## config.mk

```make
export PLATFORM = asap7
export DESIGN_NAME = rdma_host_frame_tx_flat
export DESIGN_NICKNAME = d
export VERILOG_FILES = /design/src/rtl/rdma_host_frame_tx_if.sv /design/src/rtl/rdma_host_frame_tx.sv /design/src/flat_wrapper.sv
export SDC_FILE = /design/constraint.sdc
export NUM_CORES = 1
export LEC_CHECK = 0
export BUFFER_PORTS_ARGS = -buffer_cell BUFx2_ASAP7_75t_R
export CAP_MARGIN = 5
export CORE_MARGIN = 1
export CORE_UTILIZATION = 47
export CORNER = BC
export DETAILED_ROUTE_END_ITERATION = 8
export GPL_ROUTABILITY_DRIVEN = 0
export HOLD_SLACK_MARGIN = 3.0
export PLACE_DENSITY_LB_ADDON = 0.15
export SLEW_MARGIN = 20
export SYNTH_ARGS = -nofsm -noshare
export SYNTH_HDL_FRONTEND = slang
export SYNTH_SLANG_ARGS = --single-unit
```

## constraint.sdc

```tcl
# times in ps, capacitances in fF
create_clock -name clk -period 270 [get_ports clk]
set_input_delay 40.5 -clock clk [delete_from_list [all_inputs] [get_ports clk]]
set_output_delay 40.5 -clock clk [all_outputs]
set_load 2 [all_outputs]
```

## src/rtl/rdma_host_frame_tx_if.sv

```systemverilog
// Port bundle for the host frame transmitter: work requests, payload stream,
// the DUT host port and the completion/credit status.
interface rdma_host_frame_tx_if;
    // Handshakes: a request or payload beat transfers on a rising clk edge where
    // valid && ready; the source holds its fields stable until that edge, and ready
    // never depends combinationally on valid. The host port has no ready.
    logic        req_valid;
    logic        req_ready;
    logic [7:0]  req_opcode;
    logic [23:0] req_qpn;
    logic [23:0] req_psn;
    logic [4:0]  req_len;

    logic        pay_valid;
    logic        pay_ready;
    logic [63:0] pay_data;

    logic        host_valid;
    logic [63:0] host_data;
    logic        host_last;

    logic        comp_valid;
    logic [2:0]  outstanding;
    logic        spurious_comp;
    logic        timeout_err;
    logic        payload_state;

    modport master (
        output req_valid, req_opcode, req_qpn, req_psn, req_len,
        output pay_valid, pay_data, comp_valid,
        input  req_ready, pay_ready, host_valid, host_data, host_last,
        input  outstanding, spurious_comp, timeout_err, payload_state
    );

    modport slave (
        input  req_valid, req_opcode, req_qpn, req_psn, req_len,
        input  pay_valid, pay_data, comp_valid,
        output req_ready, pay_ready, host_valid, host_data, host_last,
        output outstanding, spurious_comp, timeout_err, payload_state
    );
endinterface

```

## src/rtl/rdma_host_frame_tx.sv

```systemverilog
// Host-side frame transmitter: one header beat then req_len payload beats per work
// request, with credit-limited outstanding frames and completion error tracking.
module rdma_host_frame_tx #(
    parameter int MAX_BEATS = 16,
    parameter int CREDITS   = 4,
    parameter int TIMEOUT   = 1024
) (
    input logic clk,
    input logic rst,
    rdma_host_frame_tx_if.slave bus
);
    localparam int TW = $clog2(TIMEOUT + 1);

    typedef enum logic {IDLE, PAYLOAD} state_t;

    state_t      state;
    logic [4:0]  remaining;
    logic        host_valid_q;
    logic        host_last_q;
    logic [63:0] host_data_q;
    logic [2:0]  outstanding_q;
    logic [TW-1:0] tmo_cnt;
    logic        spurious_q;
    logic        timeout_q;

    logic [4:0]  len_clamped;
    logic        frame_done;
    logic [3:0]  committed;

    assign len_clamped = (bus.req_len > 5'(MAX_BEATS)) ? 5'(MAX_BEATS) : bus.req_len;
    assign frame_done  = host_valid_q && host_last_q;
    // A last beat on the wire this cycle already owns a credit even though
    // outstanding only counts it from the next cycle.
    assign committed   = {1'b0, outstanding_q} + {3'b000, frame_done};

    assign bus.req_ready     = (state == IDLE) && (committed < 4'(CREDITS));
    assign bus.pay_ready     = (state == PAYLOAD);
    assign bus.host_valid    = host_valid_q;
    assign bus.host_data     = host_data_q;
    assign bus.host_last     = host_last_q;
    assign bus.outstanding   = outstanding_q;
    assign bus.spurious_comp = spurious_q;
    assign bus.timeout_err   = timeout_q;
    assign bus.payload_state = (state == PAYLOAD);

    always_ff @(posedge clk) begin
        if (rst) begin
            state        <= IDLE;
            remaining    <= '0;
            host_valid_q <= 1'b0;
            host_last_q  <= 1'b0;
            host_data_q  <= '0;
        end else begin
            host_valid_q <= 1'b0;
            host_last_q  <= 1'b0;
            case (state)
                IDLE: begin
                    if (bus.req_valid && bus.req_ready) begin
                        host_valid_q <= 1'b1;
                        host_data_q  <= {bus.req_opcode, bus.req_qpn, bus.req_psn,
                                         3'b000, len_clamped};
                        host_last_q  <= (len_clamped == 5'd0);
                        if (len_clamped != 5'd0) begin
                            remaining <= len_clamped;
                            state     <= PAYLOAD;
                        end
                    end
                end
                PAYLOAD: begin
                    if (bus.pay_valid) begin
                        host_valid_q <= 1'b1;
                        host_data_q  <= bus.pay_data;
                        host_last_q  <= (remaining == 5'd1);
                        remaining    <= remaining - 5'd1;
                        if (remaining == 5'd1) begin
                            state <= IDLE;
                        end
                    end
                end
                default: state <= IDLE;
            endcase
        end
    end

    always_ff @(posedge clk) begin
        if (rst) begin
            outstanding_q <= '0;
            tmo_cnt       <= '0;
            spurious_q    <= 1'b0;
            timeout_q     <= 1'b0;
        end else begin
            if (frame_done && !bus.comp_valid) begin
                outstanding_q <= outstanding_q + 3'd1;
            end else if (!frame_done && bus.comp_valid) begin
                if (outstanding_q == 3'd0) begin
                    spurious_q <= 1'b1;
                end else begin
                    outstanding_q <= outstanding_q - 3'd1;
                end
            end

            if (outstanding_q == 3'd0 || bus.comp_valid) begin
                tmo_cnt <= '0;
            end else if (tmo_cnt != TW'(TIMEOUT)) begin
                tmo_cnt <= tmo_cnt + TW'(1);
                if (tmo_cnt == TW'(TIMEOUT - 1)) begin
                    timeout_q <= 1'b1;
                end
            end
        end
    end
endmodule
```

## src/flat_wrapper.sv

```systemverilog
// flat-port wrapper written by rule: the top's interface ports become plain ports
module rdma_host_frame_tx_flat 
#(
    parameter int MAX_BEATS = 16,
    parameter int CREDITS   = 4,
    parameter int TIMEOUT   = 1024
)
  (clk, rst, bus_req_valid, bus_req_opcode, bus_req_qpn, bus_req_psn, bus_req_len, bus_pay_valid, bus_pay_data, bus_comp_valid, bus_req_ready, bus_pay_ready, bus_host_valid, bus_host_data, bus_host_last, bus_outstanding, bus_spurious_comp, bus_timeout_err, bus_payload_state);
  rdma_host_frame_tx_if bus_i ();
  input logic clk;
  input logic rst;
  input wire logic [$bits(bus_i.req_valid)-1:0] bus_req_valid;
  input wire logic [$bits(bus_i.req_opcode)-1:0] bus_req_opcode;
  input wire logic [$bits(bus_i.req_qpn)-1:0] bus_req_qpn;
  input wire logic [$bits(bus_i.req_psn)-1:0] bus_req_psn;
  input wire logic [$bits(bus_i.req_len)-1:0] bus_req_len;
  input wire logic [$bits(bus_i.pay_valid)-1:0] bus_pay_valid;
  input wire logic [$bits(bus_i.pay_data)-1:0] bus_pay_data;
  input wire logic [$bits(bus_i.comp_valid)-1:0] bus_comp_valid;
  output wire logic [$bits(bus_i.req_ready)-1:0] bus_req_ready;
  output wire logic [$bits(bus_i.pay_ready)-1:0] bus_pay_ready;
  output wire logic [$bits(bus_i.host_valid)-1:0] bus_host_valid;
  output wire logic [$bits(bus_i.host_data)-1:0] bus_host_data;
  output wire logic [$bits(bus_i.host_last)-1:0] bus_host_last;
  output wire logic [$bits(bus_i.outstanding)-1:0] bus_outstanding;
  output wire logic [$bits(bus_i.spurious_comp)-1:0] bus_spurious_comp;
  output wire logic [$bits(bus_i.timeout_err)-1:0] bus_timeout_err;
  output wire logic [$bits(bus_i.payload_state)-1:0] bus_payload_state;
  assign bus_i.req_valid = bus_req_valid;
  assign bus_i.req_opcode = bus_req_opcode;
  assign bus_i.req_qpn = bus_req_qpn;
  assign bus_i.req_psn = bus_req_psn;
  assign bus_i.req_len = bus_req_len;
  assign bus_i.pay_valid = bus_pay_valid;
  assign bus_i.pay_data = bus_pay_data;
  assign bus_i.comp_valid = bus_comp_valid;
  assign bus_req_ready = bus_i.req_ready;
  assign bus_pay_ready = bus_i.pay_ready;
  assign bus_host_valid = bus_i.host_valid;
  assign bus_host_data = bus_i.host_data;
  assign bus_host_last = bus_i.host_last;
  assign bus_outstanding = bus_i.outstanding;
  assign bus_spurious_comp = bus_i.spurious_comp;
  assign bus_timeout_err = bus_i.timeout_err;
  assign bus_payload_state = bus_i.payload_state;
  rdma_host_frame_tx #(.MAX_BEATS(MAX_BEATS), .CREDITS(CREDITS), .TIMEOUT(TIMEOUT)) u_core (.clk(clk), .rst(rst), .bus(bus_i));
endmodule
```

Word-level counts from Yosys, hierarchy flattened
Cells that the tools add are included.
{"block": "totals", "ff_bits": 88, "in_bits": 130, "output_inout_bits": 74, "wordCells": 66}
{"block": "op_classes", "n_addsub": 5, "n_lt_le_gt_ge": 2, "eq_ne": 7, "n_mux": 22, "bitwise_logic": 3, "reduce_logical": 18}
{"cell": "64-bit 2-to-1 mux", "count": 2}
{"cell": "64-bit one-hot mux with 2 select lines", "count": 1}
{"cell": "5-bit 2-to-1 mux", "count": 4}
{"cell": "11-bit by 1-bit adder with 11-bit output (second input constant)", "count": 1}
{"cell": "11-bit by 10-bit equality test with 1-bit output (second input constant)", "count": 1}
{"cell": "11-bit != test (second input constant)", "count": 1}
{"cell": "5-bit one-hot mux with 2 select lines", "count": 1}
{"cell": "3-bit 2-to-1 mux", "count": 3}
{"cell": "3-bit AND reduction", "count": 3}
{"cell": "1-bit 2-to-1 mux", "count": 8}
{"cell": "2-bit != test (second input constant)", "count": 3}
{"cell": "1-bit one-hot mux with 2 select lines", "count": 3}
{"cell": "5-bit by 1-bit equality test with 1-bit output (second input constant)", "count": 1}
{"cell": "5-bit greater-than comparator (second input constant)", "count": 1}
{"cell": "1-bit logical AND", "count": 5}
{"cell": "5-bit zero test", "count": 1}
{"cell": "5-bit nonzero test", "count": 1}
{"cell": "5-bit by 1-bit subtractor with 5-bit output (second input constant)", "count": 1}
{"cell": "3-bit by 1-bit adder with 4-bit output", "count": 1}
{"cell": "4-bit by 3-bit < comparator with 1-bit output (second input constant)", "count": 1}
{"cell": "2-bit AND reduction", "count": 2}
{"cell": "3-bit by 1-bit adder with 3-bit output (second input constant)", "count": 1}
{"cell": "3-bit zero test", "count": 1}
{"cell": "1-bit inverter", "count": 3}
{"cell": "other kinds (6)", "count": 7}

Depth between registers and ports, before layout
Gate-level depths: netlist of run 1.
{"block": "depth", "ltp_word": 7, "depth_mapped": 6}

Worst setup path before layout of run 1
Ideal clock, no wire load.
{"block": "synth_timing", "kind": "reg-to-reg", "startpoint": "register u_core.outstanding_q[1], in the netlist u_core.bus.outstanding[1]", "endpoint": "register u_core.host_data_q[52], in the netlist u_core.bus.host_data[52]", "arrival_time_ps": 160.1, "t_required_ps": 254.7, "slack_ps": 94.6, "path_stages_with_launch": 6, "path_buffers": 1, "cell_sequence": "DFFHQNx1 OR4x1 AND2x4 NOR3x2 BUFx2 AO22x1"}
{"block": "synth_between", "elab_chain_len": 6}
{"element": "start, declared", "line": "rdma_host_frame_tx.sv:21", "text": "logic [2:0] outstanding_q;"}
{"element": "start signal, assigned", "line": "rdma_host_frame_tx.sv:93", "text": "outstanding_q <= outstanding_q + 3'd1;"}
{"element": "start signal, assigned", "line": "rdma_host_frame_tx.sv:98", "text": "outstanding_q <= outstanding_q - 3'd1;"}
{"element": "3-bit by 1-bit adder with 4-bit output", "line": "rdma_host_frame_tx.sv:34", "text": "assign committed = {1'b0, outstanding_q} + {3'b000, frame_done};"}
{"element": "4-bit by 3-bit < comparator with 1-bit output", "line": "rdma_host_frame_tx.sv:36", "text": "assign bus.req_ready = (state == IDLE) && (committed < 4'(CREDITS));"}
{"element": "1-bit logical AND", "line": "rdma_host_frame_tx.sv:36"}
{"element": "1-bit logical AND", "line": "rdma_host_frame_tx.sv:58", "text": "if (bus.req_valid && bus.req_ready) begin"}
{"element": "2-bit != test (no source line)"}
{"element": "2-bit AND reduction (no source line)"}
{"element": "end signal, assigned", "line": "rdma_host_frame_tx.sv:60", "text": "host_data_q <= {bus.req_opcode, bus.req_qpn, bus.req_psn,"}
{"element": "end signal, assigned", "line": "rdma_host_frame_tx.sv:72", "text": "host_data_q <= bus.pay_data;"}
{"element": "end, declared", "line": "rdma_host_frame_tx.sv:20", "text": "logic [63:0] host_data_q;"}
Every way passes these cells.
A chain may end at the register's enable or synchronous reset.

Final worst setup path of run 1
{"block": "layout_timing", "startpoint": "register u_core.outstanding_q[1], in the netlist u_core.bus.outstanding[1]", "endpoint": "register u_core.host_data_q[45], in the netlist u_core.bus.host_data[45]"}
The elaborated chain is that of the path after synthesis.

==> Implementation_results.wiki, run 1 <==
{| class="wikitable"
! Metric !! Value
|-
| Worst min path class || in -> reg
|-
| Source-to-sink clock delay at the later pin of the worst-skew pair || 48 ps
|-
| Number of buffers created by CTS || 9
|-
| Internal cell power || about 910 uW
|-
| Kind of critical path || reg -> reg
|-
| Half-perimeter wire length after detailed placement || approximately 1100 microns
|-
| Total global routing track utilization || 9.398%
|-
| Worst setup EP type || register
|-
| Placed Instance Area || 77.32 sq um
|-
| Fraction of final layout cells with drive strength greater than 1 || a little under three fifths
|-
| Final-layout worst hold slack || roughly 8.8 ps
|-
| DR vias || approximately 5000
|-
| Worst-case headroom to the max-slew limit || approximately 67%
|-
| Fin Clk Skew || about 3.2 ps
|-
| Most frequent cells in the layout || 207 x BUFx2_ASAP7_75t_R, 88 x DFFHQNx1_ASAP7_75t_R, 80 x INVx1_ASAP7_75t_R
|-
| Drt first pass iters || 4
|-
| Most common library cell in the layout ignoring fill and taps || BUFx2_ASAP7_75t_R
|-
| DRC errors left || 0
|-
| Height of the die || 13.49 microns
|-
| Overflow left after global routing || 0
|-
| Clock sink total || slightly below 90
|-
| Inserted Diodes || 0
|-
| Number of H-tree levels || 3
|-
| Simple-gate portion of the synthesized area || 17.79%
|-
| Post CTS Setup Buffer Count || 0
|-
| Area share of the largest cell type after synthesis || roughly two fifths
|-
| Largest family of logic cells by synthesized area || compound AO/OA/AOI/OAI gates
|-
| CP max FO || 30
|-
| Worst-margin pin slew || between 100 and 150 ps
|-
| Post-detailed-route wirelength per cell || between 1.5 and 2 microns
|-
| Max_cap viols || 0
|-
| Starting density of the core || between 40% and 50%
|-
| Max Clock Freq || around 4.7 GHz
|-
| Post-DR vias/cell || between 6 and 7
|-
| Core Util, Final || between 60% and 70%
|-
| Share of total power in the clock network || 29.8%
|-
| Area overhead of the layout relative to synthesis || 28.51%
|-
| Post-layout net count || 806
|-
| Maximum buffer depth of the clock tree || 2
|-
| Share of the cycle needed by the critical path after routing || between 70% and 80%
|-
| Syn Area/Cell || 0.1284 sq um
|-
| Outcome || finished, final reports clean
|-
| Number of synthesis warnings || 1
|-
| Cell Pwr Density || approximately 15000 nW/um^2
|-
| WP data arrival || around 260 ps
|-
| DIE WIDTH || around 13 microns
|-
| Accumulated negative setup slack || 0 ps
|-
| Library cell occupying the most area in the post-synthesis netlist || DFFHQNx1_ASAP7_75t_R
|-
| Floorplan row count || between 40 and 50
|-
| Setup-failing EPs final || 0
|-
| Combinational fraction of design power || roughly a quarter
|-
| Count of pins over their slew limit || 0
|-
| Switching power as a share of total power || between 20% and 30%
|-
| Maximum VDD drop || around 4.5 mV
|-
| Cells after synthesis || 483
|-
| Number of storage elements in the synthesis netlist || 88
|-
| Xor and xnor fraction of the mapped netlist area || under 10%
|-
| Power spent charging and discharging nets || 322.2 uW
|-
| Wire length of the first global-routing pass || 2205 microns
|-
| Nature of the critical path startpoint || register
|-
| Part of the power in registers || 45.3%
|-
| Final Total Pwr || roughly 1.2 mW
|-
| DRT Wirelength || between 1000 and 1500 microns
|-
| Total leakage power || 49.41 nW
|-
| Core box area || between 100 and 150 sq um
|-
| CTS tree || done
|-
| Compound-gate portion of the synthesized area || between 20% and 30%
|-
| Port bufs || between 200 and 250
|-
| Final standard cell area without fillers || approximately 80 sq um
|-
| Clock slew at reported path FFs || 19 ps
|-
| Number of global-route vias before repair || 4856
|-
| Number of failing hold endpoints at the final stage || 0
|-
| Count of cell types in the netlist || 30
|-
| Number of nets with antenna violations after routing || 0
|-
| Synthesized net count || approximately 610
|-
| Largest net degree at the start of global routing || 70
|-
| Area enclosed by the die boundary || about 180 sq um
|-
| Data required time at the worst endpoint || around 320 ps
|-
| Time the worst path needs with I/O delays and setup || 213.5 ps
|-
| Portion of the post-synthesis area used by sequential elements || around 41%
|-
| Synthesized area || roughly 62 sq um
|-
| Unrepaired setup endpoints after global routing || false
|-
| Most used flip-flop cell after synthesis || DFFHQNx1_ASAP7_75t_R
|-
| Post-synthesis share of cell area spent on full adders, half adders and majority gates || 0%
|-
| Ys async rst share || 0%
|-
| R2r setup slk || between 50 and 60 ps
|-
| Cells taking the most area after synthesis || DFFHQNx1_ASAP7_75t_R 41%, AO22x2_ASAP7_75t_R 14%, AND2x2_ASAP7_75t_R 9.3%
|-
| Root buffer selected by CTS || BUFx4_ASAP7_75t_R
|-
| First DRT Iteration DRCs || ~120
|-
| I/O pin count || around 200
|}
[worst paths after layout]
kind,startpoint,end,cells after the start
max,u_core.bus.outstanding[1],u_core.bus.host_data[45],5
min reg2reg,u_core.bus.timeout_err,u_core.bus.timeout_err,1
min,rst,u_core.bus.timeout_err,2
max reg2reg,u_core.bus.outstanding[1],u_core.bus.host_data[45],5
[critical path: stages (launching register included)]
cell and delay, ps:
DFFHQNx1_ASAP7_75t_R 52, OR4x1_ASAP7_75t_R 38, AND2x4_ASAP7_75t_R 21, OA21x2_ASAP7_75t_R 37
BUFx6f_ASAP7_75t_R 29, AO22x2_ASAP7_75t_R 25
[metrics by stage]
| step | std cells | setup WS [ps] |
|---|---|---|
| after detailed placement | 746 | 57.57 |
| after global placement | 746 | 62.13 |
| final | 765 | 56.54 |
| after CTS | 762 | 55.73 |
| after global routing | 765 | 49.15 |
| after floorplan | 483 | 94.58 |
[sequential cells by signal, summed over array words and instances, names as in the netlist]
register                  cells
u_core.tmo_cnt               11
u_core.bus.host_last          1
u_core.bus.spurious_comp      1
u_core.bus.host_valid         1
u_core.bus.timeout_err        1
u_core.remaining              5
u_core.bus.outstanding        3
u_core.bus.host_data         64
u_core.bus.pay_ready          1
[cell type report]
class	instances	area, sq um
multi-input cells	282	29.98
flip-flops and latches	88	25.66
well taps	84	2.449
repair buffers	214	15.89
clock buffers	14	2.012
clock inverters	2	0.1750
inverters	81	3.558
fillers	706	50.10
[repair_timing]
item                                    CTS  global route
gates resized for setup                   0             0
endpoints found under the setup margin    0             0
hold buffers                              0             3
hold endpoints to repair                  0             3
[power groups by stage]
| stage | Clock [mW] | Sequential, mW | Combinational [mW] |
|---|---|---|---|
| 5_1_grt | 0.385 | 0.558 | 0.321 |
| 2_1_floorplan | 0 | 0.573 | 0.219 |
| 3_5_place_dp | 0 | 0.576 | 0.306 |
| 3_3_place_gp | 0 | 0.575 | 0.304 |
| 4_1_cts | 0.372 | 0.557 | 0.307 |
| 6_report | 0.366 | 0.557 | 0.306 |
[synth_stat cells, types with 3 or more instances]
master,instances
AOI21x1_ASAP7_75t_R,7
AO22x2_ASAP7_75t_R,59
AO21x1_ASAP7_75t_R,64
BUFx2_ASAP7_75t_R,24
OA21x2_ASAP7_75t_R,10
AND4x1_ASAP7_75t_R,5
OAI21x1_ASAP7_75t_R,8
OR2x2_ASAP7_75t_R,5
OR3x1_ASAP7_75t_R,10
BUFx6f_ASAP7_75t_R,7
INVx1_ASAP7_75t_R,81
NOR2x1_ASAP7_75t_R,3
AND3x1_ASAP7_75t_R,14
XOR2x2_ASAP7_75t_R,3
AND2x2_ASAP7_75t_R,66
AO32x1_ASAP7_75t_R,6
DFFHQNx1_ASAP7_75t_R,88
NAND2x1_ASAP7_75t_R,6
[cells by family (layout without fill, tap and decap cells)]
group / after synthesis / in the layout
XOR/XNOR: 5 / 5
buffers and inverters: 113 / 311
AO/OA/AOI/OAI: 158 / 158
flip-flops: 88 / 88
AND/OR/NAND/NOR: 119 / 119
[metal layers]
layer  global-route usage (%)  routed length [microns]
M2                      19.69                      532
M5                      3.647                       98
M7                          0                        0
M6                          0                        0
M3                      17.92                      616
M4                      5.034                      173
Power figures use the tool's default switching activity.
==> inputs of run 2 (changes only) <==
==> constraint.sdc (replaced) <==
# times in ps, capacitances in fF
create_clock -name clk -period 197 [get_ports clk]
set_input_delay 29.55 -clock clk [delete_from_list [all_inputs] [get_ports clk]]
set_output_delay 29.55 -clock clk [all_outputs]
set_load 2 [all_outputs]
==> Implementation_results.wiki, run 2 (synthesis gave the netlist of run 1 again) <==
{| class="wikitable"
! Metric !! Value
|-
| Post-layout net count || between 800 and 900
|-
| Root buffer selected by CTS || BUFx4_ASAP7_75t_R
|-
| Critical path endpoint || bus_req_ready
|-
| Drt first pass iters || 4
|-
| DRC errors left || 0
|-
| I/O pin count || ~200
|-
| Worst Setup SP || u_core.bus.pay_ready
|-
| Placed Instance Area || between 70 and 80 sq um
|-
| Clock sink total || approximately 90
|-
| Worst-margin pin slew || slightly above 90 ps
|-
| R2r setup slk || about 22 ps
|-
| Total leakage power || around 53 nW
|-
| Count of cells along the worst register-to-register path || 5
|-
| Post CTS Setup Buffer Count || 0
|-
| Area enclosed by the die boundary || 181.9 sq um
|-
| Final standard cell area without fillers || 83.79 sq um
|-
| Worst setup EP type || primary output
|-
| CP max FO || 20
|-
| Most common library cell in the layout ignoring fill and taps || BUFx2_ASAP7_75t_R
|-
| Post-layout instance count excluding filler cells || a little over 800
|-
| Total area of sequential cells || 25.66 sq um
|-
| Post-detailed-route wirelength per cell || roughly 1.8 microns
|-
| Fraction of final layout cells with drive strength greater than 1 || between 50% and 60%
|-
| Fin Clk Skew || about 2.8 ps
|-
| Height of the die || 13.49 microns
|-
| Starting density of the core || between 40 and 50%
|-
| Worst reg2reg startpoint || u_core.bus.host_last
|-
| Number of failing hold endpoints at the final stage || 0
|-
| Maximum VDD drop || between 5 and 6 mV
|-
| Maximum buffer depth of the clock tree || 2
|-
| Number of H-tree levels || 3
|-
| Overflow left after global routing || 0
|-
| Data required time at the worst endpoint || 167 ps
|-
| Unrepaired setup endpoints after global routing || true
|-
| Kind of critical path || reg -> out
|-
| Hold Path Stages || 3
|-
| Cell with the biggest individual delay on the critical path || DFFHQNx1_ASAP7_75t_R
|-
| Max Clock Freq || ~5.2 GHz
|-
| Clock slew at reported path FFs || 19 ps
|-
| Number of nets with antenna violations after routing || 0
|-
| DR vias || around 5200
|-
| Port bufs || a little over 200
|-
| Time the worst path needs with I/O delays and setup || 193.3 ps
|-
| Placed cells || approximately 760
|-
| Largest register FFs || 64
|-
| Share of the cycle needed by the critical path after routing || roughly 98%
|-
| Half-perimeter wire length after detailed placement || roughly 1100 microns
|-
| Core Util, Final || approximately 65%
|-
| Worst min path class || in -> reg
|-
| Outcome || finished, final reports clean
|-
| Worst flop-to-flop path endpoint || u_core.bus.host_data[51]
|-
| Count of pins over their slew limit || 0
|-
| Number of buffers created by CTS || 9
|-
| Critical-path cell list || BUFx4f -> AND3x1 -> BUFx2
|-
| WP data arrival || roughly 160 ps
|-
| Min-delay src || bus_pay_data[49]
|-
| Area overhead of the layout relative to synthesis || 35.06%
|-
| Worst-case headroom to the max-slew limit || 71.27%
|-
| Area taken by multi-input logic gates || approximately 30 sq um
|-
| DRT Wirelength || 1469 microns
|-
| Inserted Diodes || 0
|-
| Crit-path max cell delay || about 50 ps
|-
| Number of global-route vias before repair || around 4900
|-
| Max_cap viols || 0
|-
| Post-DR vias/cell || 6.416
|-
| Source-to-sink clock delay at the later pin of the worst-skew pair || just under 50 ps
|-
| CTS tree || done
|-
| Floorplan row count || 42
|-
| Most frequent cells in the layout || 246 x BUFx2_ASAP7_75t_R, 88 x DFFHQNx1_ASAP7_75t_R, 80 x INVx1_ASAP7_75t_R
|-
| Core box area || approximately 130 sq um
|-
| Fillcell total || just under 700
|-
| First DRT Iteration DRCs || 85
|-
| Cell Pwr Density || a little over 20000 nW/um^2
|-
| DIE WIDTH || around 13 microns
|-
| Setup-failing EPs final || 0
|-
| Wire length of the first global-routing pass || ~2300 microns
|-
| Largest net degree at the start of global routing || 47
|-
| Total global routing track utilization || 9.710%
|-
| Nature of the critical path startpoint || register
|}
## run 2: cell count changes in the layout (fill, tap and decap cells not counted), sizes merged
cell  before  now
INV       83   81
BUF      228  283
## run 2: worst min-delay path by stage
stage                               endpoint  slack, ps
floorplan             u_core.bus.timeout_err         34
global placement      u_core.bus.timeout_err         35
detailed placement    u_core.bus.timeout_err         35
CTS                 u_core.bus.host_data[60]          3
global route         u_core.bus.host_data[2]          3
finish              u_core.bus.host_data[49]          6
## run 2: final cells by class
type | instances | share of cell area (%)
Sequential cell | 88 | 30.62
Timing Repair Buffer | 267 | 23.94
Inverter | 81 | 4.246
Multi-Input combinational cell | 282 | 35.78
Tap cell | 84 | 2.923
Clock buffer | 16 | 2.488
## run 2: report_power, final
group	leakage, nW	internal (mW)	total, mW	switching (mW)
Combinational	36.6	0.249	0.447	0.198
Clock	1.72	0.260	0.479	0.219
Sequential	14.3	0.743	0.763	0.0196
Total	52.7	1.25	1.69	0.437
## run 2: per-stage QoR
step / setup WS [ps] / hold WS (ps) / power [mW] / TNS [ps]
after detailed placement: 19.64 / 35.04 / 1.213 / 0
after floorplan: 21.58 / 34.02 / 1.086 / 0
after global placement: 21.11 / 34.77 / 1.210 / 0
final: 3.654 / 5.811 / 1.689 / 0
after global routing: -4.063 / 3.008 / 1.736 / -4.526
after CTS: 1.797 / 3.005 / 1.683 / 0
## run 2: layer usage
metal	routed length [microns]	up-vias	global-route usage (%)
M7	0	-	0
M2	557	2635	22.01
M6	0	0	0
M4	159	126	4.107
M3	641	372	17.29
M5	111	0	4.686
M1	-	2115	-
## run 2: worst max-delay path, delay by kind of cell, from the launching register on
family	cells	cell delay [ps]
and+or+nand+nor	1	22
DFF	1	50
buffers and inverters	2	42
## run 2: what timing repair did
item                                    4_1_cts  5_1_grt
endpoints found under the setup margin        3        3
hold buffers                                 12       31
resized for setup                             5        3
hold endpoints to repair                     12       31
==> inputs of run 3 (changes only) <==
--- a/config.mk
+++ b/config.mk
@@ -5,6 +5,7 @@
 export SDC_FILE = /design/constraint.sdc
 export NUM_CORES = 1
 export LEC_CHECK = 0
+export ABC_AREA = 1
 export BUFFER_PORTS_ARGS = -buffer_cell BUFx2_ASAP7_75t_R
 export CAP_MARGIN = 5
 export CORE_MARGIN = 1
@@ -14,7 +15,6 @@
 export GPL_ROUTABILITY_DRIVEN = 0
 export HOLD_SLACK_MARGIN = 3.0
 export PLACE_DENSITY_LB_ADDON = 0.15
-export SLEW_MARGIN = 20
 export SYNTH_ARGS = -nofsm -noshare
 export SYNTH_HDL_FRONTEND = slang
 export SYNTH_SLANG_ARGS = --single-unit
==> Implementation_results.wiki, run 3 <==
{| class="wikitable"
! Metric !! Value
|-
| Source-to-sink clock delay at the later pin of the worst-skew pair || a little under 50 ps
|-
| Number of global-route vias before repair || approximately 5700
|-
| Crit-path max cell delay || roughly 52 ps
|-
| Worst setup EP type || register
|-
| Cell Pwr Density || about 21000 nW/um^2
|-
| Data required time at the worst endpoint || approximately 240 ps
|-
| Synthesized area || 71.88 sq um
|-
| Largest net degree at the start of global routing || 51
|-
| Post-DR vias/cell || about 6.3
|-
| Inserted Diodes || 0
|-
| Root buffer selected by CTS || BUFx4_ASAP7_75t_R
|-
| Portion of the post-synthesis area used by sequential elements || between 30% and 40%
|-
| Max_cap viols || 0
|-
| Post-layout net count || 950
|-
| Post-detailed-route wirelength per cell || 1.790 microns
|-
| Number of failing hold endpoints at the final stage || 0
|-
| Most used flip-flop cell after synthesis || DFFHQNx1_ASAP7_75t_R
|-
| M4 routed WL || 134 microns
|-
| Most frequent cells in the layout || 203 x BUFx2_ASAP7_75t_R, 97 x INVx1_ASAP7_75t_R, 87 x DFFHQNx1_ASAP7_75t_R
|-
| Placed cells || about 870
|-
| Number of storage elements in the synthesis netlist || ~90
|-
| Drt first pass iters || 4
|-
| Share of the cycle needed by the critical path after routing || a little over nine tenths
|-
| Worst Setup SP || u_core.bus.pay_ready
|-
| Kind of critical path || reg -> reg
|-
| Library cell with the highest instance count after synthesis || INVx1_ASAP7_75t_R
|-
| M3 wirelength from detailed routing || 741 microns
|-
| Overflow left after global routing || 0
|-
| Number of buffers created by CTS || 9
|-
| Count of pins over their slew limit || 0
|-
| Largest family of logic cells by synthesized area || compound AO/OA/AOI/OAI gates
|-
| Final standard cell area without fillers || 95.15 sq um
|-
| DRC errors left || 0
|-
| Total leakage power || 56.40 nW
|-
| Core box area || 149.6 sq um
|-
| Critical-path cell list || BUFx6f -> NAND2x2 -> AOI21x1 -> AOI21x1 -> BUFx6f -> BUFx3 -> BUFx16f -> AOI21x1
|-
| Total global routing track utilization || under 10%
|-
| Worst-case headroom to the max-slew limit || 76.33%
|-
| Post-layout instance count excluding filler cells || ~920
|-
| Min-delay src || bus_pay_data[9]
|-
| Xor and xnor fraction of the mapped netlist area || 0.8925%
|-
| Maximum buffer depth of the clock tree || 2
|-
| Starting density of the core || 48.05%
|-
| Ys async rst share || 0%
|-
| Library cell appearing most often on the critical path || AOI21x1_ASAP7_75t_R
|-
| Worst min path class || in -> reg
|-
| Synth cell count leaders || 99 x INVx1_ASAP7_75t_R, 88 x DFFHQNx1_ASAP7_75t_R, 74 x OAI21x1_ASAP7_75t_R, 72 x AOI21x1_ASAP7_75t_R, 65 x AND2x2_ASAP7_75t_R
|-
| Height of the die || between 10 and 15 microns
|-
| Max Clock Freq || 5.195 GHz
|-
| Compound-gate portion of the synthesized area || 33.73%
|-
| Cell with the biggest individual delay on the critical path || DFFHQNx2_ASAP7_75t_R
|-
| Nature of the critical path startpoint || register
|-
| DR vias || 5787
|-
| Number of H-tree levels || 3
|-
| Clock slew at reported path FFs || between 20 and 25 ps
|-
| Most common library cell in the layout ignoring fill and taps || BUFx2_ASAP7_75t_R
|-
| Cells after synthesis || a little under 600
|-
| Cells taking the most area after synthesis || DFFHQNx1_ASAP7_75t_R 36%, OAI21x1_ASAP7_75t_R 12%, AOI21x1_ASAP7_75t_R 12%
|-
| DRT Wirelength || 1638 microns
|-
| Simple-gate portion of the synthesized area || 17.42%
|-
| Time the worst path needs with I/O delays and setup || 192.5 ps
|-
| Worst-margin pin slew || approximately 76 ps
|-
| Largest register FFs || 64
|-
| Placed Instance Area || 87.47 sq um
|-
| Unrepaired setup endpoints after global routing || true
|-
| Worst reg2reg startpoint || u_core.bus.pay_ready
|-
| Library cell occupying the most area in the post-synthesis netlist || DFFHQNx1_ASAP7_75t_R
|-
| Fraction of final layout cells with drive strength greater than 1 || 42.30%
|-
| Outcome || finished, final reports clean
|-
| First DRT Iteration DRCs || 87
|-
| Core Util, Final || 63.61%
|-
| Floorplan row count || 45
|-
| Number of synthesis warnings || 1
|-
| Area enclosed by the die boundary || 206.4 sq um
|-
| Syn Area/Cell || 0.1212 sq um
|-
| CP max FO || 25
|-
| WP data arrival || between 200 and 250 ps
|-
| Synthesized net count || 723
|-
| Area overhead of the layout relative to synthesis || 32.37%
|-
| CTS tree || done
|-
| Port bufs || ~200
|-
| Number of nets with antenna violations after routing || 0
|-
| Routed M2 length || between 600 and 700 microns
|-
| Half-perimeter wire length after detailed placement || between 1000 and 1500 microns
|-
| Clock sink total || approximately 90
|-
| Setup-failing EPs final || 0
|-
| DIE WIDTH || between 10 and 15 microns
|-
| Wire length of the first global-routing pass || 2565 microns
|-
| Maximum VDD drop || just over 7 mV
|-
| Post-synthesis share of cell area spent on full adders, half adders and majority gates || 0%
|-
| Area share of the largest cell type after synthesis || 35.70%
|-
| Count of cell types in the netlist || 25
|-
| I/O pin count || around 200
|-
| Fin Clk Skew || 3.863 ps
|}
==> run 3: changes by cell type in the layout (fill, tap and decap cells not counted), sizes merged, moves of 16 or more <==
cell   delta
OAI21    +66
NAND2    +21
INV      +22
NOR2     +34
BUF      -16
AO22     -54
AOI21    +65
==> run 3: power by group <==
group | total, mW | internal (mW) | switching, mW
combinational | 0.659 | 0.337 | 0.322
clock | 0.527 | 0.285 | 0.241
sequential | 0.806 | 0.757 | 0.0499
total | 1.99 | 1.38 | 0.614
==> run 3: final timing paths <==
kind	slack [ps]	endpoint	cells after the start
setup / recovery	5	u_core.bus.host_data[59]	8
hold / removal	6	u_core.bus.host_data[9]	4
setup reg to reg	5	u_core.bus.host_data[59]	8
hold reg to reg	36	u_core.bus.host_data[44]	1
==> run 3: through the flow <==
step           setup WS [ps]  TNS (ps)  hold slack [ps]  power, mW
2_1_floorplan          30.90         0            35.10      1.268
3_3_place_gp           5.645         0            35.92      1.399
3_5_place_dp           3.179         0            36.13      1.404
4_1_cts                1.391         0            3.161      1.969
5_1_grt               -1.695    -6.313            3.755      2.050
6_report               4.519         0            5.885      1.992
==> run 3: critical path: cells and delay by family (launching register included) <==
family	cells	cell delay [ps]
simple gates	1	7
flops	1	52
buf+inv	4	71
compound gates	3	42
==> run 3: timing repair <==
action	CTS	global route
setup buffers	12	11
resized for setup	30	5
endpoints found under the hold margin	7	1
cloned	7	3
setup endpoints to repair	2	64
hold buffers	1	1
pin swaps	2	13
==> run 3: per-layer routing <==
layer / GRT usage, % / up-vias / share of wire, %
M7: 0 / - / 0
M6: 0 / 0 / 0
M5: 5.315 / 0 / 7.9
M4: 3.064 / 140 / 8.2
M3: 17.97 / 350 / 45
M2: 20.40 / 2952 / 39
M1: - / 2345 / -
==> run 3: layout make-up <==
cell class / instances / area, sq um
flip-flops and latches: 88 / 25.68
clock inverters: 2 / 0.1458
clock buffers: 14 / 2.143
fillers: 826 / 54.44
well taps: 90 / 2.624
repair buffers: 253 / 22.64
multi-input cells: 367 / 37.41
inverters: 101 / 4.505
==> run 3: cells by family (layout without fill, tap and decap cells) <==
group / count (synthesis) / count (layout)
buffers and inverters: 138 / 370
xor gates and xnor gates: 4 / 4
and+or+nand+nor: 141 / 141
AOI/OAI and AO/OA: 222 / 222
DFF: 88 / 88
